===== config.mk =====
export PLATFORM = asap7
export DESIGN_NAME = imem_loader
export DESIGN_NICKNAME = d
export VERILOG_FILES = /design/src/rtl/imem_loader.sv
export SDC_FILE = /design/constraint.sdc
export NUM_CORES = 1
export LEC_CHECK = 0
export BUFFER_PORTS_ARGS = -buffer_cell BUFx2_ASAP7_75t_R
export CORE_MARGIN = 1
export CORE_UTILIZATION = 40
export CORNER = BC
export DETAILED_ROUTE_END_ITERATION = 6
export GPL_ROUTABILITY_DRIVEN = 0
export MAX_ROUTING_LAYER = M5
export REMOVE_ABC_BUFFERS = 1
export SLEW_MARGIN = 20
export SYNTH_ARGS = -nofsm -noshare
export SYNTH_HDL_FRONTEND = slang
export SYNTH_SLANG_ARGS = --single-unit

===== constraint.sdc =====
# times in ps, capacitances in fF
create_clock -name clk -period 609 [get_ports clk]
set_input_delay 60.9 -clock clk [delete_from_list [all_inputs] [get_ports clk]]
set_output_delay 60.9 -clock clk [all_outputs]
set_load 2 [all_outputs]

===== src/rtl/imem_loader.sv =====
// imem_loader: receives a framed byte stream and writes the program image it
// carries into instruction memory. The CPU is held in reset while a load runs.
// Frame layout: N[7:0], N[15:8], then 4*N little-endian data bytes, then one
// checksum byte equal to the XOR of all data bytes.
module imem_loader #(
  parameter int ADDR_W = 12
) (
  input  logic              clk,
  input  logic              res,
  input  logic              start,
  input  logic [7:0]        rx_data,
  input  logic              rx_valid,
  output logic              rx_ready,
  output logic              imem_we,
  output logic [ADDR_W-1:0] imem_addr,
  output logic [31:0]       imem_wdata,
  output logic              cpu_res,
  output logic              busy,
  output logic              done,
  output logic              err
);

  typedef enum logic [2:0] {
    S_IDLE,
    S_LEN0,
    S_LEN1,
    S_DATA,
    S_CSUM,
    S_DONE,
    S_ERR
  } state_t;

  // Largest word count that fits in the memory. Any larger N is rejected.
  localparam logic [31:0] MAX_WORDS = 32'd1 << ADDR_W;

  state_t            r_state;
  state_t            w_next_state;

  logic [7:0]        r_len_lo;      // N[7:0], held until the high byte arrives
  logic [15:0]       r_words_left;  // data words still expected in this frame
  logic [ADDR_W-1:0] r_idx;         // address of the word being assembled
  logic [1:0]        r_byte_sel;    // byte position inside the current word
  logic [23:0]       r_word;        // lower three bytes of the current word
  logic [7:0]        r_csum;        // running XOR of the data bytes
  logic              r_we;
  logic [ADDR_W-1:0] r_addr;
  logic [31:0]       r_wdata;
  logic              r_cpu_res;
  logic              r_done;
  logic              r_err;

  logic              w_rx_ready;
  logic              w_hs;
  logic [15:0]       w_len;
  logic              w_too_long;
  logic              w_start_load;

  // The loader takes bytes in the four frame-receiving states only.
  assign w_rx_ready   = (r_state == S_LEN0) || (r_state == S_LEN1) ||
                        (r_state == S_DATA) || (r_state == S_CSUM);
  assign w_hs         = rx_valid && w_rx_ready;
  assign w_len        = {rx_data, r_len_lo};
  assign w_too_long   = {16'd0, w_len} > MAX_WORDS;
  // A start pulse is honoured only when no load is running.
  assign w_start_load = start &&
                        ((r_state == S_IDLE) || (r_state == S_DONE) || (r_state == S_ERR));

  // State register. Reset returns to IDLE from any state and aborts a load.
  always_ff @(posedge clk) begin
    // NOTE: sequential state uses non-blocking assignments so that every
    // register samples values from before the clock edge, regardless of
    // the order in which always blocks are evaluated.
    if (res) begin
      r_state <= S_IDLE;
    end else begin
      r_state <= w_next_state;
    end
  end

  // Next-state logic. It uses rx_valid directly, because rx_ready is already
  // implied by the state being tested.
  always_comb begin
    // NOTE: the default assignment first means every path assigns
    // w_next_state, so no latch is inferred.
    w_next_state = r_state;
    case (r_state)
      S_IDLE, S_DONE, S_ERR: begin
        if (start) w_next_state = S_LEN0;
      end
      S_LEN0: begin
        if (rx_valid) w_next_state = S_LEN1;
      end
      S_LEN1: begin
        if (rx_valid) begin
          if (w_too_long)          w_next_state = S_ERR;
          else if (w_len == 16'd0) w_next_state = S_CSUM;
          else                     w_next_state = S_DATA;
        end
      end
      S_DATA: begin
        if (rx_valid && (r_byte_sel == 2'd3) && (r_words_left == 16'd1)) begin
          w_next_state = S_CSUM;
        end
      end
      S_CSUM: begin
        if (rx_valid) w_next_state = (rx_data == r_csum) ? S_DONE : S_ERR;
      end
      default: w_next_state = S_IDLE;
    endcase
  end

  // Datapath: length capture, word assembly, checksum, write strobe, status flags.
  always_ff @(posedge clk) begin
    if (res) begin
      r_len_lo     <= '0;
      r_words_left <= '0;
      r_idx        <= '0;
      r_byte_sel   <= '0;
      r_word       <= '0;
      r_csum       <= '0;
      r_we         <= 1'b0;
      r_addr       <= '0;
      r_wdata      <= '0;
      r_cpu_res    <= 1'b1;
      r_done       <= 1'b0;
      r_err        <= 1'b0;
    end else begin
      r_we      <= 1'b0;
      // The CPU is held during a load and after a failed load. It is released
      // in IDLE, so a preloaded image runs, and in DONE.
      r_cpu_res <= (r_state != S_IDLE) && (r_state != S_DONE);

      if (w_start_load) begin
        r_idx        <= '0;
        r_byte_sel   <= '0;
        r_csum       <= '0;
        r_words_left <= '0;
        r_done       <= 1'b0;
        r_err        <= 1'b0;
      end

      if (w_hs) begin
        case (r_state)
          S_LEN0: r_len_lo <= rx_data;
          S_LEN1: begin
            r_words_left <= w_len;
            if (w_too_long) r_err <= 1'b1;
          end
          S_DATA: begin
            r_csum     <= r_csum ^ rx_data;
            r_byte_sel <= r_byte_sel + 2'd1;
            case (r_byte_sel)
              2'd0: r_word[7:0]   <= rx_data;
              2'd1: r_word[15:8]  <= rx_data;
              2'd2: r_word[23:16] <= rx_data;
              default: begin
                // The last byte goes straight into the write data, so the
                // strobe comes out one cycle after this handshake.
                r_we         <= 1'b1;
                r_addr       <= r_idx;
                r_wdata      <= {rx_data, r_word};
                r_idx        <= r_idx + 1'b1;
                r_words_left <= r_words_left - 16'd1;
              end
            endcase
          end
          S_CSUM: begin
            if (rx_data == r_csum) r_done <= 1'b1;
            else                   r_err  <= 1'b1;
          end
          default: ;
        endcase
      end
    end
  end

  assign rx_ready   = w_rx_ready;
  assign busy       = w_rx_ready;
  assign imem_we    = r_we;
  assign imem_addr  = r_addr;
  assign imem_wdata = r_wdata;
  assign cpu_res    = r_cpu_res;
  assign done       = r_done;
  assign err        = r_err;

endmodule


== After elaboration in Yosys (flattened, before gate mapping) ==
Index checks and enable logic that the tools add are counted.

* Multiplexer cells: 33
* $mul: 0
* Equality and inequality tests: 17
* Bitwise gates (word level): 4
* Shifts and indexed selects: 0
* Add/sub/neg operators: 3
* $lt $le $gt $ge: 1
* Reduce and logical (&&, ||, !) cells: 23
* Divide/modulo/power cells: 0

{| class="wikitable"
|+ Operator list
! cell !! count
|-
| 2-to-1 mux 12 bit || 4
|-
| 2-to-1 mux 16 bit || 3
|-
| one-hot mux 16 bit (2 select lines) || 1
|-
| 2-to-1 mux 8 bit || 3
|-
| 2-to-1 mux 3 bit || 7
|-
| == test 16 x 1 -> 1 bit (second input constant) || 1
|-
| greater-than comparator 16 x 13 -> 1 bit (second input constant) || 1
|-
| logical NOT 16 bit || 1
|-
| subtractor 16 x 1 -> 16 bit (second input constant) || 1
|-
| one-hot mux 3 bit (5 select lines) || 1
|-
| adder 12 x 1 -> 12 bit (second input constant) || 1
|-
| AND reduction 3 bit || 4
|-
| == test 3 bit (second input constant) || 3
|-
| 2-to-1 mux 1 bit || 9
|-
| OR reduction 3 bit || 3
|-
| == test 8 bit || 1
|-
| 2-to-1 mux 2 bit || 4
|-
| != test 2 bit (second input constant) || 4
|-
| XOR 8 bit || 1
|-
| == test 3 x 2 -> 1 bit (second input constant) || 2
|-
| logical AND 1 bit || 5
|-
| logical OR 1 bit || 5
|-
| AND reduction 5 bit || 1
|-
| == test 2 bit (second input constant) || 2
|-
| 11 further kinds || 13
|}

* Memories: 0
* Bits in writable memories: 0
* Latch bits: 0
* Logic and storage cells: 96
* Memory bits (read-only): 0
* Output and inout port bits: 50
* Register bits: 121

== Logic depth before layout (Yosys ltp) ==
Gate-level depths: netlist of the first run.

* Depth in word-level cells: 8
* Mapped depth: 7
* Depth with buffers taken out: 5

== Least setup slack after synthesis of the first run ==
Ideal clock, no wire load.

* Path type: input to register
* Start point: input rx_valid
* End point: register r_word[14]
* Setup time: 15.2 ps
* Path buffers: 2
* Path slack: 397.6 ps
* Data required time: 593.8 ps
* Stages on the path: 7
* Arrival time: 196.2 ps
* Cells stage by stage: INVx1 -> OR4x1 -> OR3x1 -> BUFx3 -> BUFx3 -> NAND2x1 -> OA211x2

* Cells in the longest elaborated chain, start to end: 2

{| class="wikitable"
|+ Ends and longest elaborated chain
! what !! RTL line !! source
|-
| from (decl) || 12 || <nowiki>input logic rx_valid,</nowiki>
|-
| logical AND 1 bit || 61 || <nowiki>assign w_hs = rx_valid && w_rx_ready;</nowiki>
|-
| AND reduction 3 bit (no line) || - ||
|-
| to (signal assigned) || 154 || <nowiki>2'd1: r_word[15:8] <= rx_data;</nowiki>
|-
| to (decl) || 43 || <nowiki>logic [23:0] r_word;</nowiki>
|}

No other way between the ends.
A chain may end at the register's enable or synchronous reset.

== Worst setup path after layout of the first run ==
* Start point: register r_state[2]
* End point: register r_word[9]

* Cells in the longest elaborated chain, start to end: 6
* Elaborated cells on any way between the ends: 9

{| class="wikitable"
|+ Ends and longest elaborated chain
! what !! RTL line !! source
|-
| from (decl) || 36 || <nowiki>state_t r_state;</nowiki>
|-
| from (signal assigned) || 76 || <nowiki>r_state <= w_next_state;</nowiki>
|-
| == test 3 x 1 -> 1 bit / == test 3 x 2 -> 1 bit (equally long branches) || 59 || <nowiki>assign w_rx_ready = (r_state == S_LEN0) || (r_state == S_LEN1) ||</nowiki>
|-
| logical OR 1 bit (2 in a row) || 59 ||
|-
| logical OR 1 bit || 60 || <nowiki>(r_state == S_DATA) || (r_state == S_CSUM);</nowiki>
|-
| logical AND 1 bit || 61 ||
|-
| AND reduction 3 bit (no line) * || - ||
|}

Every way passes the cells marked *; elsewhere a longest branch is shown, timed or not.

==> metrics.cfg, run 1 <==
[status]
status=finished clean

[grt]
m4_usage_pct=2.183
gr-total-overflow=0
grt_busiest_layer=M2
grt_pass1_vias=5662
grt_pass1_wl_um=2848
use_m2_pct=18.91
grt.total_usage_pct=10.25
grt_start_max_net_pins=76
grtUsagem3_pct=15.28

[power_and_ir_drop]
combPwrFrac_pct=25.7
p_leak_nw=65.19
vdd.ir_drop.worst_mv=2.391
pwr-share-clk_pct=37.6
powerDensity_nw_per_um2=9976
p_total_mw=0.9698
switchingPower_mw=0.2982
pwr-share-seq_pct=36.7
internal-power_mw=0.6716
p_sw_share_pct=30.74

[die]
initial_core_util_pct=40.79
io_pins=62
core_region_area_sq_um=214.9
fp.dieH_um=16.80
dieArea_sq_um=282.4
die_w_um=16.80
rows=54

[routing]
vias=6114
wl_per_cell_um=2.197
drc=0
wirelength_um=1804
ant_nets=0
first_pass_iters=4
routed_via_density=7.447
drt_iter0_drc=184

[critical_path]
crit_family=simple AND/OR/NAND/NOR gates
worstPathArrival_ps=378
cp-end-kind=flop
worst-path-buf-inv=1
startpoint_type=flop
crit_chain=INVx1 -> OR4x1 -> OR3x1 -> NAND2x1 -> OA211x2
critPathMaxStageDelay_ps=87
worst_ep_required_time_ps=661
path_class=flop to flop
crit_slowest_cell=DFFHQNx1
r2r_setup_slack_ps=283
crit_fanout=21

[cts]
numClockSinks=121
holdBufCountCts=0
numCtsBuffers=17
cts_tree=built
clk_latency_ps=63
clk_pin_slew_ps=11
post_cts_resize_count=0
cts_max_level=4
post_cts.repair.setup_buffers=0
clock_path_buffers=2
clockRootBuffer=BUFx4

[finish]
drive_gt1_share_pct=33.66
nFillCells=1073
seqCellArea_sq_um=35.28
num_antenna_cells=0
layout.nets=712
multi_input_area_sq_um=44.24
area_growth_pct=10.89
final_util_pct=45.23

[logic_synthesis]
synth-async-reset-ratio_pct=0
yosysMostFrequentCell=DFFHQNx1
seq_area_frac_synth_pct=40.25
synth_comb_area_leader=compound AO/OA/AOI/OAI gates
synth_compound_gate_area_share_pct=24.76
yosys_warnings=1
yosys_register_bits=121
yosysTopAreaCell=DFFHQNx1
syn-cell-area_sq_um=87.67
synth_flop_cell=DFFHQNx1
syn_area_per_cell_sq_um=0.1305
synth_xor_xnor_area_share_pct=3.110
synth_top_area_share_pct=40.25
synthAdderAreaFrac_pct=0
synth_cell_type_count=38
yosys.area_share.simple_pct=22.38
yosys-top-cells-count=121 x DFFHQNx1, 92 x NAND2x1, 83 x INVx1, 80 x OA211x2, 40 x BUFx2
synth.top_cells.by_area=DFFHQNx1 40%, OA211x2 11%, NAND2x1 9.2%, INVx1 4.1%, BUFx2 3.3%
synthCells=672

[timing]
skew_ps=5.114
drv_slew=0
hold_viol=0
setup-violations-final=0
worst_slew_pin_slew_ps=123.9
tns_ps=0
fin_crit_sh_pct=53.53
period_needed_ps=326.0
slew_headroom_pct=61.28
timing.fmax_ghz=3.068
rsz0062_at_grt=false

[placed_design]
numPortBuffers=61
hpwlAfterDp_um=1237

[hold_path]
hold_class=input pin to flop

[flow_run]
drv_cap=0

[power groups by stage]
stage | logic, mW | registers, mW | clock network [mW]
after floorplan | 0.207 | 0.361 | 0
after global placement | 0.245 | 0.364 | 0
after detailed placement | 0.247 | 0.365 | 0
after CTS | 0.248 | 0.355 | 0.367
after global routing | 0.259 | 0.357 | 0.380
final | 0.249 | 0.356 | 0.365
[stage by stage]
stage | instances | area [sq um] | setup WS (ps) | hold WS (ps)
3_3_place_gp | 787 | 91.05 | 280.1 | 42.19
5_1_grt | 821 | 97.22 | 272.7 | 27.72
2_1_floorplan | 616 | 83.09 | 169.7 | 38.99
4_1_cts | 819 | 96.58 | 280.5 | 27.67
6_report | 821 | 97.22 | 283.0 | 29.40
3_5_place_dp | 787 | 91.05 | 275.2 | 42.46
[registers in the layout (all words and copies together) (netlist names)]
register,count
cpu_res,1
done,1
err,1
imem_addr,12
imem_wdata,32
imem_we,1
r_byte_sel,2
r_csum,8
r_idx,12
r_len_lo,8
r_state,3
r_word,24
r_words_left,16
[kinds of logic (layout without fill, tap and decap cells)]
family	Yosys count	in the layout
AND/OR/NAND/NOR	213	213
XOR/XNOR	17	17
flip-flops	121	121
AO/OA/AOI/OAI	180	180
buffers and inverters	141	182
[routing by layer]
metal / wire length [um] / vias to the layer above
M7: 0 / -
M6: 0 / 0
M5: 42 / 0
M4: 134 / 57
M3: 862 / 284
M2: 765 / 3369
M1: - / 2404
[final timing paths]
path,end,depth (start not counted),startpoint
max reg2reg,r_word[9],5,r_state[2]
min,r_words_left[6],2,res
max,r_word[9],5,r_state[2]
min reg2reg,r_idx[7],1,r_idx[7]
[area by class of cell]
class	instances	share of cell area (%)
Clock buffer	24	5.024
Clock inverter	8	0.6599
Inverter	85	3.869
Multi-Input combinational cell	410	45.50
Sequential cell	121	36.29
Tap cell	108	3.239
Timing Repair Buffer	65	5.414
[cells in the final DEF (no fill, tap or decap), types with 3 or more instances in the layout]
master	Yosys	layout
NOR2x1	14	14
OA31x2	3	3
AOI22x1	3	3
OA21x2	12	12
OR2x2	9	9
OAI21x1	12	12
AOI21x1	11	11
AO21x1	16	16
OR5x1	3	3
INVx1	83	82
AND4x1	17	17
OR4x1	7	7
DFFHQNx1	121	121
AO32x1	21	21
OR3x1	15	15
XNOR2x2	6	6
BUFx12	0	4
AOI211x1	5	5
BUFx10	0	16
BUFx2	40	63
AND2x2	13	13
AND3x1	30	30
AND5x1	6	5
NAND2x1	92	92
INVx2	2	3
OA211x2	80	80
XOR2x2	11	11
OAI22x1	9	9
INVx3	0	6
Note: power is estimated with default switching activity, not from simulation.
==> run 2: changes to the inputs <==
==> constraint.sdc (replaced) <==
# times in ps, capacitances in fF
create_clock -name clk -period 265 [get_ports clk]
set_input_delay 26.5 -clock clk [delete_from_list [all_inputs] [get_ports clk]]
set_output_delay 26.5 -clock clk [all_outputs]
set_load 2 [all_outputs]
==> run 2 against run 1 <==
Critical path depth decreased by 2. Non-clock buffer count increased by 20. Combinational power increased by 140%. Power increased by 130%. Sequential share of layout area decreased by 0.38 points. Cell count increased by 2.3%. Die area unchanged.
==> metrics.cfg, run 2 (synthesized netlist as in run 1, its figures left out) <==
[status]
status=finished clean

[routing]
first_pass_iters=4
routed_via_density=7.371
wl_per_cell_um=2.124
wl_m4_um=123
drt-m2-wl_um=731
vias=6192
wirelength_um=1784
ant_nets=0
drt_iter0_drc=212
drc=0
m3_length_um=882

[placed_design]
placed_area_sq_um=92.42
hpwlAfterDp_um=1232
numPortBuffers=61

[grt]
grt.total_usage_pct=10.09
grt_pass1_wl_um=2818
gr-total-overflow=0
grt_start_max_net_pins=46
grt_pass1_vias=5676

[flow_run]
drv_cap=0

[power_and_ir_drop]
internal-power_mw=1.541
combPwrFrac_pct=27.5
p_total_mw=2.217
p_leak_nw=65.91
powerDensity_nw_per_um2=22570
pwr-share-seq_pct=35.7
switchingPower_mw=0.6762
p_sw_share_pct=30.50
vdd.ir_drop.worst_mv=5.952
pwr-share-clk_pct=36.8

[timing]
period_needed_ps=245.2
fin_crit_sh_pct=92.53
rsz0062_at_grt=false
timing.fmax_ghz=4.078
skew_ps=3.893
hold_viol=0
worst_slew_pin_slew_ps=104.0
drv_slew=0
slew_headroom_pct=67.50
setup-violations-final=0

[critical_path]
worst-path-buf-inv=1
critPathMaxStageDelay_ps=64
cp-end-kind=primary output
startpoint_type=flop
crit_chain=NAND2x2 -> XNOR2x2 -> BUFx2
worst_ep_required_time_ps=239
worstPathArrival_ps=219
crit_slowest_cell=DFFHQNx1
path_class=flop to primary output
crit_fanout=10
crit_family=flip-flops

[finish]
drive_gt1_share_pct=35.38
layout_common_cells=121 x DFFHQNx1, 92 x NAND2x1, 82 x INVx1
nFillCells=1099
area_growth_pct=12.06
num_antenna_cells=0
final_common_cell=DFFHQNx1
layout.nets=732
largest_reg_flops=32
final_area_sq_um=98.24

[cts]
numCtsBuffers=17
post_cts_resize_count=0
clock_path_buffers=2
cts_max_level=4
holdBufCountCts=6
numClockSinks=121
post_cts.repair.setup_buffers=0
clk_pin_slew_ps=11
clk_latency_ps=62
clockRootBuffer=BUFx4
cts_tree=built

[die]
fp.dieH_um=16.80
initial_core_util_pct=40.79
io_pins=62
die_w_um=16.80
rows=54
dieArea_sq_um=282.4
core_region_area_sq_um=214.9

[hold_path]
hold_class=input pin to flop

run 2: cell types whose count changed in the layout (fill, tap and decap cells not counted):
cell	before	now
BUFx12	4	3
BUFx2	63	73
BUFx4f	0	1
INVx3	6	3
BUFx16f	2	0
BUFx3	2	16
BUFx6f	0	1
INVx5	2	1
run 2: final timing paths:
check | start | end | slack [ps] | depth (start not counted)
min | rx_data[5] | r_len_lo[5] | 2 | 2
max | r_state[1] | busy | 20 | 3
max reg2reg | r_state[1] | r_csum[2] | 21 | 5
min reg2reg | r_idx[1] | imem_addr[1] | 42 | 1
run 2: area by class of cell:
| type | instances | area (sq um) | share of cell area (%) |
|---|---|---|---|
| clock buffers | 27 | 4.986 | 5.076 |
| clock inverters | 4 | 0.3208 | 0.3265 |
| inverters | 85 | 3.762 | 3.829 |
| multi-input cells | 410 | 44.24 | 45.03 |
| flip-flops and latches | 121 | 35.28 | 35.92 |
| well taps | 108 | 3.149 | 3.206 |
| repair buffers | 85 | 6.503 | 6.619 |
run 2: worst reg2reg max path: cells and delay by family, from the launching register on:
family,cells,stage delay (ps)
AOI/OAI and AO/OA,3,107
and+or+nand+nor,1,35
DFF,1,64
buffers and inverters,1,33
run 2: per-layer routing:
metal  track usage [%]  up-vias  share of wire [%]
M4               2.016       48                6.9
M5               2.002        0                2.6
M6                   -        0                  0
M1                   -     2443                  -
M7                   -        -                  0
M3               15.55      291                 49
M2               18.14     3410                 41
run 2: through the flow:
stage / utilization, % / instances / TNS [ps] / setup slack, ps / hold WS (ps)
after floorplan: - / 616 / -7512 / -174.3 / 21.23
after global placement: 43.00 / 802 / 0 / 31.59 / 40.78
after detailed placement: 43.00 / 802 / 0 / 25.82 / 41.71
after CTS: 45.67 / 839 / 0 / 20.91 / 0.4550
after global routing: 45.71 / 840 / 0 / 13.64 / 0.6580
final: 45.71 / 840 / 0 / 19.78 / 2.322
run 2: power by group through the flow:
stage	logic (mW)	registers [mW]	clock network, mW
floorplan	0.477	0.830	0
detailed placement	0.602	0.812	0
global placement	0.597	0.812	0
global route	0.634	0.793	0.844
finish	0.610	0.791	0.816
CTS	0.606	0.791	0.820
==> run 3: changes to the inputs <==
--- a/config.mk
+++ b/config.mk
@@ -12,6 +12,7 @@
 export DETAILED_ROUTE_END_ITERATION = 6
 export GPL_ROUTABILITY_DRIVEN = 0
 export MAX_ROUTING_LAYER = M5
+export PLACE_DENSITY = 0.65
 export REMOVE_ABC_BUFFERS = 1
 export SLEW_MARGIN = 20
 export SYNTH_ARGS = -nofsm -noshare
==> run 3 against run 2 <==
Wire length down 1.3%. Clock-buffer cell count down 1. Utilization up 0.075 points. Largest cell class unchanged. Largest power group unchanged.
==> metrics.cfg, run 3 (synthesized netlist as in run 1, its figures left out) <==
[die]
initial_core_util_pct=40.79
io_pins=62
die_w_um=16.80
dieArea_sq_um=282.4
core_region_area_sq_um=214.9
fp.dieH_um=16.80
rows=54

[timing]
timing.hold.ws_ps=2.085
period_needed_ps=253.5
rsz0062_at_grt=false
hold_viol=0
slew_headroom_pct=69.35
drv_slew=0
worst_slew_pin_slew_ps=98.08
timing.fmax_ghz=3.944
skew_ps=7.072
fin_crit_sh_pct=95.68
setup-violations-final=0

[power_and_ir_drop]
p_sw_share_pct=30.43
switchingPower_mw=0.6693
p_leak_nw=66.27
vdd.ir_drop.worst_mv=5.776
pwr-share-seq_pct=36.1
combPwrFrac_pct=27.4
internal-power_mw=1.530
pwr-share-clk_pct=36.4
powerDensity_nw_per_um2=22350

[grt]
grt_pass1_vias=5756
grt_pass1_wl_um=2818
grt_start_max_net_pins=53
gr-total-overflow=0
grt.total_usage_pct=10.04

[placed_design]
numPortBuffers=61
placed_area_sq_um=92.60
hpwlAfterDp_um=1231

[critical_path]
crit_fanout=11
crit_slowest_cell=DFFHQNx2
r2r_start=r_state[1]
worst_ep_required_time_ps=239
worstPathArrival_ps=227
critPathMaxStageDelay_ps=59
reg2regPathDepth=5
crit_chain=BUFx3 -> NAND2x2 -> XNOR2x2 -> BUFx2
startpoint_type=flop
path_class=flop to primary output
timing.rr.end=r_csum[2]
r2r_setup_slack_ps=22
cp-end-kind=primary output

[finish]
final_common_cell=DFFHQNx1
layout_common_cells=120 x DFFHQNx1, 92 x NAND2x1, 82 x INVx1
num_antenna_cells=0
layout.nets=733
drive_gt1_share_pct=35.52
largest_reg_flops=32
nFillCells=1101
final_area_sq_um=98.40
area_growth_pct=12.24

[cts]
numCtsBuffers=17
clk_pin_slew_ps=11
clockRootBuffer=BUFx4
cts_tree=built
clock_path_buffers=2
numClockSinks=121
post_cts.repair.setup_buffers=0
clk_latency_ps=65
cts_max_level=4

[hold_path]
hold_path_depth=3
min-delay-start=start
hold_class=input pin to flop
worstHoldEndpoint=r_byte_sel[1]

[routing]
routed_via_density=7.323
wl_per_cell_um=2.095
wirelength_um=1760
drt_iter0_drc=181
first_pass_iters=4
ant_nets=0
drc=0
vias=6151

[status]
status=finished clean

[flow_run]
drv_cap=0

-- run 3: cell count changes in the layout (fill, tap and decap cells not counted) --
cell	change
DFFHQNx2	+1
BUFx3	-3
BUFx6f	+3
BUFx4f	+3
BUFx2	-2
BUFx12	-1
DFFHQNx1	-1
-- run 3: through the flow --
stage / utilization, % / setup TNS [ps] / setup WS (ps) / cells / total power, mW
5_1_grt: 45.78 / 0 / 5.236 / 840 / 2.257
6_report: 45.78 / 0 / 11.46 / 840 / 2.199
3_5_place_dp: 43.08 / 0 / 21.06 / 802 / 1.410
4_1_cts: 45.74 / 0 / 7.698 / 839 / 2.201
3_3_place_gp: 43.08 / 0 / 26.88 / 802 / 1.403
2_1_floorplan: - / -7512 / -174.3 / 616 / 1.306
-- run 3: power by group through the flow --
stage,Combinational [mW],Clock (mW),Sequential [mW]
finish,0.604,0.802,0.794
detailed placement,0.596,0,0.814
CTS,0.600,0.808,0.793
global placement,0.590,0,0.813
global route,0.628,0.832,0.796
floorplan,0.477,0,0.830
-- run 3: cell type report --
| cell class | count | area, sq um | share of cell area, % |
|---|---|---|---|
| Inverter | 85 | 3.762 | 3.823 |
| Timing Repair Buffer | 86 | 6.751 | 6.860 |
| Multi-Input combinational cell | 410 | 44.24 | 44.95 |
| Tap cell | 108 | 3.149 | 3.200 |
| Clock buffer | 26 | 4.884 | 4.964 |
| Sequential cell | 121 | 35.30 | 35.87 |
| Clock inverter | 4 | 0.3208 | 0.3260 |
-- run 3: worst max path at each step --
stage / endpoint / slack (ps) / cells past startpoint / startpoint
2_1_floorplan: r_idx[1] / -174 / 5 / r_state[0]
3_3_place_gp: r_byte_sel[0] / 27 / 6 / r_state[0]
3_5_place_dp: r_byte_sel[0] / 21 / 6 / r_state[0]
4_1_cts: rx_ready / 8 / 4 / r_state[0]
5_1_grt: rx_ready / 5 / 4 / r_state[0]
6_report: rx_ready / 11 / 4 / r_state[0]
-- run 3: timing repair --
item                       4_1_cts  5_1_grt
gates resized for setup          0        1
hold endpoints to repair        23        1
hold buffers                     7        1
setup endpoints to repair        0        2
-- run 3: layer usage --
metal / GRT usage (%) / wire length (um) / vias up / part of all wire, %
M2: 18.59 / 746 / 3337 / 42
M7: - / 0 / - / 0
M4: 2.128 / 126 / 55 / 7.2
M6: - / 0 / 0 / 0
M5: 2.348 / 55 / 0 / 3.1
M3: 14.64 / 832 / 315 / 47
M1: - / - / 2444 / -
-- run 3: worst max-delay path, delay by kind of cell (launching register included) --
| kind | cells | cell delay, ps |
|---|---|---|
| DFF | 1 | 59 |
| and+or+nand+nor | 1 | 18 |
| xor gates and xnor gates | 1 | 36 |
| buffers and inverters | 2 | 46 |
